===== config.mk =====
export PLATFORM = ihp-sg13g2
export DESIGN_NAME = add_accum32
export DESIGN_NICKNAME = d
export VERILOG_FILES = /design/src/rtl/add_accum32.sv
export SDC_FILE = /design/constraint.sdc
export NUM_CORES = 1
export LEC_CHECK = 0
export ABC_AREA = 1
export BUFFER_PORTS_ARGS = -buffer_cell sg13g2_buf_2
export CORE_ASPECT_RATIO = 0.6
export CORE_UTILIZATION = 55
export DETAILED_ROUTE_END_ITERATION = 6
export GPL_ROUTABILITY_DRIVEN = 1
export PLACE_DENSITY = 0.81
export SKIP_LAST_GASP = 1
export SLEW_MARGIN = 20
export SYNTH_ARGS = -nofsm -noshare
export SYNTH_HDL_FRONTEND = slang
export SYNTH_SLANG_ARGS = --single-unit

===== constraint.sdc =====
create_clock -name clk -period 6 [get_ports clk]
set_clock_uncertainty 0.1 [all_clocks]
set_input_delay 1.5 -clock clk [delete_from_list [all_inputs] [get_ports clk]]
set_output_delay 1.5 -clock clk [all_outputs]
set_load 0.01 [all_outputs]

===== src/rtl/add_accum32.sv =====
// Batch summer: accumulates a programmed number of 32-bit operands through the
// ripple adder and returns the modulo sum plus a sticky carry-out flag.

module adder32bit (
    input  logic [31:0] a,
    input  logic [31:0] b,
    input  logic        cin,
    output logic [31:0] sum,
    output logic        cout
);

    logic carry;

    always_comb begin
        sum   = '0;
        carry = cin;
        for (int unsigned i = 0; i < 32; i++) begin
            sum[i] = a[i] ^ b[i] ^ carry;
            carry  = (a[i] & b[i]) | (carry & (a[i] ^ b[i]));
        end
        cout = carry;
    end

endmodule

module add_accum32 #(
    parameter int WIDTH = 32,
    parameter int CNT_W = 8
) (
    input  logic             clk,
    input  logic             rst_n,
    input  logic             start,
    input  logic [CNT_W-1:0] len,
    input  logic             in_valid,
    output logic             in_ready,
    input  logic [WIDTH-1:0] in_data,
    output logic             out_valid,
    input  logic             out_ready,
    output logic [WIDTH-1:0] sum,
    output logic             ovf,
    output logic             busy
);

    typedef enum logic [1:0] {
        IDLE,
        ACCUM,
        HOLD
    } state_t;

    state_t           state_q, state_d;
    logic [WIDTH-1:0] acc_q, acc_d;
    logic             ovf_q, ovf_d;
    logic [CNT_W-1:0] rem_q, rem_d;

    logic [WIDTH-1:0] add_sum;
    logic             add_cout;

    adder32bit u_adder (
        .a    (acc_q),
        .b    (in_data),
        .cin  (1'b0),
        .sum  (add_sum),
        .cout (add_cout)
    );

    always_comb begin
        state_d = state_q;
        acc_d   = acc_q;
        ovf_d   = ovf_q;
        rem_d   = rem_q;
        case (state_q)
            IDLE: begin
                if (start) begin
                    acc_d   = '0;
                    ovf_d   = 1'b0;
                    rem_d   = len;
                    state_d = (len != '0) ? ACCUM : HOLD;
                end
            end
            ACCUM: begin
                // in_ready is 1 throughout ACCUM, so in_valid alone marks a transfer
                if (in_valid) begin
                    acc_d = add_sum;
                    ovf_d = ovf_q | add_cout;
                    rem_d = rem_q - CNT_W'(1);
                    if (rem_q == CNT_W'(1)) begin
                        state_d = HOLD;
                    end
                end
            end
            HOLD: begin
                if (out_ready) begin
                    state_d = IDLE;
                end
            end
            default: state_d = IDLE;
        endcase
    end

    always_ff @(posedge clk or negedge rst_n) begin
        if (!rst_n) begin
            state_q <= IDLE;
            acc_q   <= '0;
            ovf_q   <= 1'b0;
            rem_q   <= '0;
        end else begin
            state_q <= state_d;
            acc_q   <= acc_d;
            ovf_q   <= ovf_d;
            rem_q   <= rem_d;
        end
    end

    assign in_ready  = (state_q == ACCUM);
    assign out_valid = (state_q == HOLD);
    assign busy      = (state_q != IDLE);
    assign sum       = acc_q;
    assign ovf       = ovf_q;

endmodule


==> flow_summary_export.csv, run 1 <==
group,metric,value,unit
power_and_ir_drop,clockPowerShare,9.6,%
critical_path,crit_arrival,4970,ps
critical_path,reg2reg_slack,2160,ps
timing,relSlewSlack,89.9,%
cts,cts_hold_buffers,0,
synth,synth_cell_type_count,19,
drt,drcViolationCount,0,
cts,h-tree-depth,3,
drt,drt_wl_total,10.3,mm
drt,drtPass1Iterations,4,
floorplan,dieArea,17600,sq um
cts,cts_root_buf,"buf_4",
timing,hold_viol_final,0,
power_and_ir_drop,p_sw_share,35.5,%
timing,period_minus_slack,4960,ps
timing,rsz0062_at_grt,"no",
cts,cts_buffers,9,
timing,finalWorstSetupSlack,1040,ps
flow_run,maxCapViolations,0,
cts,ctsResizeCount,0,
min_path,hold_class,"reg2reg",
power_and_ir_drop,p_sw,446,uW
cts,clock-sinks,43,
global_routing,grt_pass1_wl,16.5,mm
power_and_ir_drop,power_leakage,0.213,uW
cts,postCtsSetupBuffers,0,
global_routing,antenna_found_initial,0,
synth,synth_top_area_cell,"dfrbpq_1",
layout,syn_to_final_growth,18.3,%
synth,ys_ff_latch,43,
global_routing,grt_use_total,7.95,%
critical_path,crit_top_cell,"nand2_2",
critical_path,r2r_cells,64,
min_path,min_from,"rem_q[6]$_DFFE_PN0P_",
power_and_ir_drop,sequentialPowerShare,49.3,%
drt,wl_metal3,4.78,mm
critical_path,endpoint_kind,"register",
power_and_ir_drop,power_density,207,nW/um^2
layout,drive_above_1_share,30.9,%
timing,worstMarginPinSlew,253,ps
layout,seqCellArea,2110,sq um
drt,drt_iter0_markers,104,
cts,clk_path_buf_depth,2,
timing,finalSetupTns,0,ps
synth,synthCells,382,
floorplan,fp.dieW,160,um
critical_path,slowest_stage,"o21ai_1",
timing,final.period_utilization,82.7,%
drt,detail_route.wl_per_cell,21.1,um
power_and_ir_drop,p_int,811,uW
floorplan,tap_cells,0,
floorplan,initial_utilization,57.7,%
placed_design,portBuffers,80,
synth,syn_avg_cell_area,13.5,sq um
global_routing,grt.overflow.total,0,
timing,hold_ws,205,ps
timing,drv_fanout,0,
critical_path,crit_path_start_kind,"input port",
layout,nFillCells,449,
critical_path,crit_required,6010,ps
floorplan,num_rows,19,
synth,synth_top_area_share,40.9,%
synth,synth.cell_area,5150,sq um
critical_path,critPathKind,"in2reg",
layout,utilization,68.2,%
timing,slew_violations,0,
synth,synth_area_leaders,"dfrbpq_1 41%, nand2_1 15%, nand2_2 13%",
placed_design,gp_congestion,0.567,
drt,num_vias,2677,
critical_path,critical_path.max_stage_delay,170,ps
cts,clk_latency,230,ps
cts,path_clk_slew,40,ps
layout,nets,528,
status,outcome,"finished, final reports clean",
power_and_ir_drop,peakVddDrop,4.21,mV
cts,cts_tree,"built",
synth,ys_seq_area_share,40.9,%
placed_design,dp_hpwl,8.48,mm
global_routing,grt_max_degree,9,
floorplan,die_h,110,um
placed_design,dp_slack,810,ps
drt,viasPerCell,5.51,
synth,synth_fp_nets,427,
critical_path,r2r_end,"ovf$_DFFE_PN0P_",
floorplan,num_io_pins,81,
drt,antenna_left,0,
drt,metal4_wirelength,125,um
power_and_ir_drop,power_frac_comb,41.1,%
global_routing,grt_pass1_vias,2755,
power_and_ir_drop,finalPower,1260,uW
min_path,holdPathStages,2,
critical_path,r2r_start,"sum[0]$_DFFE_PN0P_",
floorplan,core,8930,sq um
layout,n_antenna_cell,0,
critical_path,crit_fanout,4,
synth,ys_warn_count,1,
drt,metal2_length,5.35,mm
min_path,whs_endpoint,"rem_q[6]$_DFFE_PN0P_",
timing,max_freq,0.202,GHz
layout,multi_input_area,2890,sq um
timing,setup_violations,0,
==> kinds of logic (layout without fill, tap and decap cells) <==
group | count (synthesis) | count (layout) | synth area share [%]
buf+inv | 23 | 127 | 3.03
simple gates | 229 | 229 | 37.2
compound gates | 57 | 57 | 10.4
flops | 43 | 43 | 40.9
xor+xnor | 30 | 30 | 8.46
==> placed cells by master (no fill, tap or decap), drive strengths merged <==
| master | count |
|---|---|
| nand2 | 166 |
| buf | 107 |
| nor2 | 49 |
| dfrbpq | 43 |
| o21ai | 42 |
| xor2 | 30 |
| inv | 20 |
| a21oi | 9 |
| a22oi | 3 |
| nor4 | 3 |
| nor3 | 3 |
| nand2b | 3 |
| nand3 | 3 |
| a21o | 3 |
| nor2b | 1 |
| or3 | 1 |
==> stage by stage <==
| stage | cell area (sq um) | std cells |
|---|---|---|
| after floorplan | 5150 | 382 |
| after CTS | 6090 | 486 |
| final | 6090 | 486 |
| after detailed placement | 5930 | 472 |
| after global placement | 5930 | 472 |
| after global routing | 6090 | 486 |
==> layer usage <==
metal	share of wire, %	up-vias	track usage, %
Metal1	-	1454	-
Metal2	52	1188	19.1
Metal3	47	35	13.4
Metal4	1.2	0	0
Metal5	0	-	0
==> how the worst max path moves through the flow <==
stage                           from         endpoint  slack [ps]
after CTS                 in_data[0]  ovf$_DFFE_PN0P_        1040
after detailed placement  in_data[0]  ovf$_DFFE_PN0P_         810
after global routing      in_data[0]  ovf$_DFFE_PN0P_         630
final                     in_data[0]  ovf$_DFFE_PN0P_        1040
after floorplan           in_data[0]  ovf$_DFFE_PN0P_        1330
after global placement    in_data[0]  ovf$_DFFE_PN0P_        1010
==> cell type report <==
class	count	share of cell area, %
multi-input cells	316	47.4
flip-flops and latches	43	34.6
repair buffers	98	14.1
inverters	15	1.34
clock inverters	5	0.447
clock buffers	9	2.15
==> cell usage after synthesis <==
master / count
a21o_1: 3
buf_1: 7
o21ai_1: 42
nor4_1: 3
nor2_1: 48
nand3_1: 3
a22oi_1: 3
a21oi_1: 9
nand2_1: 106
dfrbpq_1: 43
nor2_2: 1
nand2_2: 60
nor2b_1: 1
nand2b_1: 3
xor2_1: 30
inv_1: 15
or3_1: 1
nor3_1: 3
buf_8: 1
==> registers in the layout, summed over array words and instances (netlist names) <==
signal / count
sum: 32
state_q: 2
ovf: 1
rem_q: 8
==> worst max-delay path: cells and delay by family <==
| family | cells | cell delay, ps |
|---|---|---|
| and+or+nand+nor | 63 | 3260 |
| AOI/OAI and AO/OA | 1 | 170 |
| buffers and inverters | 1 | 60 |
==> power groups by stage <==
stage	Clock [uW]	Sequential (uW)	Combinational [uW]
detailed placement	0	624	514
global route	135	632	577
global placement	0	620	498
floorplan	0	623	341
CTS	123	621	515
finish	120	620	517
(Power assumes the default switching activity.)
==> inputs of run 2 (changes only) <==
Settings changed: CORE_UTILIZATION 55 to 49, PLACE_DENSITY 0.81 to 0.76.
Clock period 6 ns to 4.15 ns, I/O delays scaled along.
==> run 2 against run 1 <==
The flow now finishes with violations (setup timing). Core utilization rose by 9.6 points. Count of clock-buffer cells in the layout unchanged. Non-clock buffer count increased by 220. Sequential share of layout area shrank 7.5 points. Hold slack better by 15 ps. Register-to-register slack lost 2200 ps. Design area up 28%. Critical path depth is 15 lower. Worst setup slack worse by 1700 ps. Power rose by 77%. Via count grew 50%. Largest cell class unchanged. Highest routed layer is now Metal5. Wire length grew 66%.
==> flow_summary_export.csv, run 2 (synthesis results as in run 1) <==
group,metric,value,unit
floorplan,fp.dieW,167,um
placed_design,dpl_cell_area,6360,sq um
critical_path,r2r_cells,49,
layout,layout_common_cells,"237 x buf_1, 105 x nand2_1, 79 x buf_2",
drt,antenna_left,0,
placed_design,dp_hpwl,9.13,mm
floorplan,die_h,114,um
cts,clock-sinks,43,
power_and_ir_drop,power_frac_comb,51.1,%
min_path,hold_class,"reg2reg",
cts,cts_buffers,9,
timing,max_freq,0.207,GHz
drt,drtPass1Iterations,6,
min_path,min_from,"ovf$_DFFE_PN0P_",
floorplan,dieArea,19100,sq um
timing,final.period_utilization,116,%
timing,slew_violations,0,
placed_design,dp_cells,531,
power_and_ir_drop,clockPowerShare,8.2,%
drt,detail_route.wl_per_cell,24.2,um
cts,clk_latency,230,ps
cts,cts_hold_buffers,0,
critical_path,crit_top_cell,"buf_1",
timing,period_minus_slack,4830,ps
cts,h-tree-depth,3,
power_and_ir_drop,p_sw,864,uW
timing,finalWorstSetupSlack,-676,ps
critical_path,r2r_end,"sum[3]$_DFFE_PN0P_",
cts,path_clk_slew,40,ps
floorplan,initial_utilization,51.6,%
floorplan,tap_cells,0,
global_routing,grt_max_degree,9,
power_and_ir_drop,p_sw_share,38.7,%
timing,drv_fanout,0,
critical_path,endpoint_kind,"register",
critical_path,critPathKind,"in2reg",
layout,drive_above_1_share,21.5,%
timing,worstMarginPinSlew,283,ps
floorplan,core,9980,sq um
layout,mostFrequentLayoutCell,"buf_1",
critical_path,crit_fanout,2,
global_routing,antenna_found_initial,0,
placed_design,gp_congestion,0.547,
power_and_ir_drop,power_leakage,0.196,uW
placed_design,portBuffers,80,
critical_path,critPathLaunch,"in_data[0]",
layout,fin_area,7760,sq um
layout,final_cells,706,
critical_path,reg2reg_slack,-80,ps
status,violations,"setup timing",
power_and_ir_drop,p_int,1370,uW
power_and_ir_drop,sequentialPowerShare,40.7,%
critical_path,crit_arrival,4820,ps
critical_path,r2r_start,"sum[0]$_DFFE_PN0P_",
global_routing,grt.overflow.total,0,
cts,clk_path_buf_depth,2,
global_routing,grt_pass1_vias,4057,
layout,syn_to_final_growth,50.8,%
critical_path,crit_required,4140,ps
layout,largest_reg_flops,32,
layout,nFillCells,441,
timing,setup_violations,9,
power_and_ir_drop,power_density,287,nW/um^2
layout,nets,748,
timing,hold_viol_final,0,
floorplan,num_io_pins,81,
timing,rsz0062_at_grt,"yes",
drt,num_vias,4021,
power_and_ir_drop,peakVddDrop,8.09,mV
status,outcome,"complete, but fails checks",
cts,cts_tree,"built",
critical_path,critical_path.max_stage_delay,200,ps
timing,relSlewSlack,88.7,%
cts,cts_root_buf,"buf_4",
critical_path,crit_path_start_kind,"input port",
critical_path,crit_path_end,"sum[3]$_DFFE_PN0P_",
global_routing,grt_pass1_wl,25.4,mm
layout,n_antenna_cell,0,
critical_path,slowest_stage,"o21ai_1",
flow_run,maxCapViolations,0,
floorplan,num_rows,20,
drt,drcViolationCount,0,
drt,viasPerCell,5.70,
global_routing,grt_use_total,11.8,%
drt,drt_iter0_markers,378,
drt,drt_wl_total,17.1,mm
[run 2: critical path: cells and delay by family]
| kind | cells | cell delay (ps) |
|---|---|---|
| AOI/OAI and AO/OA | 2 | 290 |
| and+or+nand+nor | 4 | 290 |
| buffers and inverters | 44 | 3190 |
[run 2: cell type report]
class                           instances  area, sq um  area share, %
Multi-Input combinational cell        316         2890           37.2
Timing Repair Buffer                  318         2530           32.6
Sequential cell                        43         2110           27.1
Clock buffer                            9          131           1.68
Inverter                               15         81.6           1.05
Clock inverter                          5         27.2          0.351
[run 2: how the worst min path moves through the flow]
stage	endpoint	depth (start not counted)	slack (ps)
after floorplan	rem_q[6]$_DFFE_PN0P_	2	170
after global placement	rem_q[6]$_DFFE_PN0P_	2	180
after detailed placement	rem_q[6]$_DFFE_PN0P_	2	180
after CTS	rem_q[6]$_DFFE_PN0P_	2	200
after global routing	rem_q[6]$_DFFE_PN0P_	2	230
final	ovf$_DFFE_PN0P_	2	220
[run 2: repair_timing]
action,in CTS,in global routing
setup buffers,167,59
resized for setup,1,5
endpoints found under the hold margin,0,0
setup endpoints to repair,4,14
pin swaps,1,7
[run 2: metrics by stage]
stage               setup slack [ps]  hold slack (ps)  total power [uW]  TNS [ps]  util, %
finish                          -676              220              2230     -3660     77.8
global route                    -790              232              2370     -6280     77.8
CTS                             -217              196              2080     -1680     77.5
detailed placement              -484              182              1720     -2050     63.7
global placement                -260              184              1680      -853     63.7
floorplan                      -54.2              166              1390     -81.8        -
[run 2: metal layers]
metal   track usage, %  wire length [um]  up-vias
Metal5               0                32        -
Metal4            4.76              2540        6
Metal3            15.8              6580      321
Metal2            29.7              7910     1801
Metal1               -                 -     1893
[run 2: power by group through the flow]
stage               combinational [uW]  clock (uW)  sequential, uW
global route                      1250         201             923
floorplan                          494           0             901
global placement                   786           0             898
CTS                                998         185             897
detailed placement                 818           0             905
finish                            1140         184             907
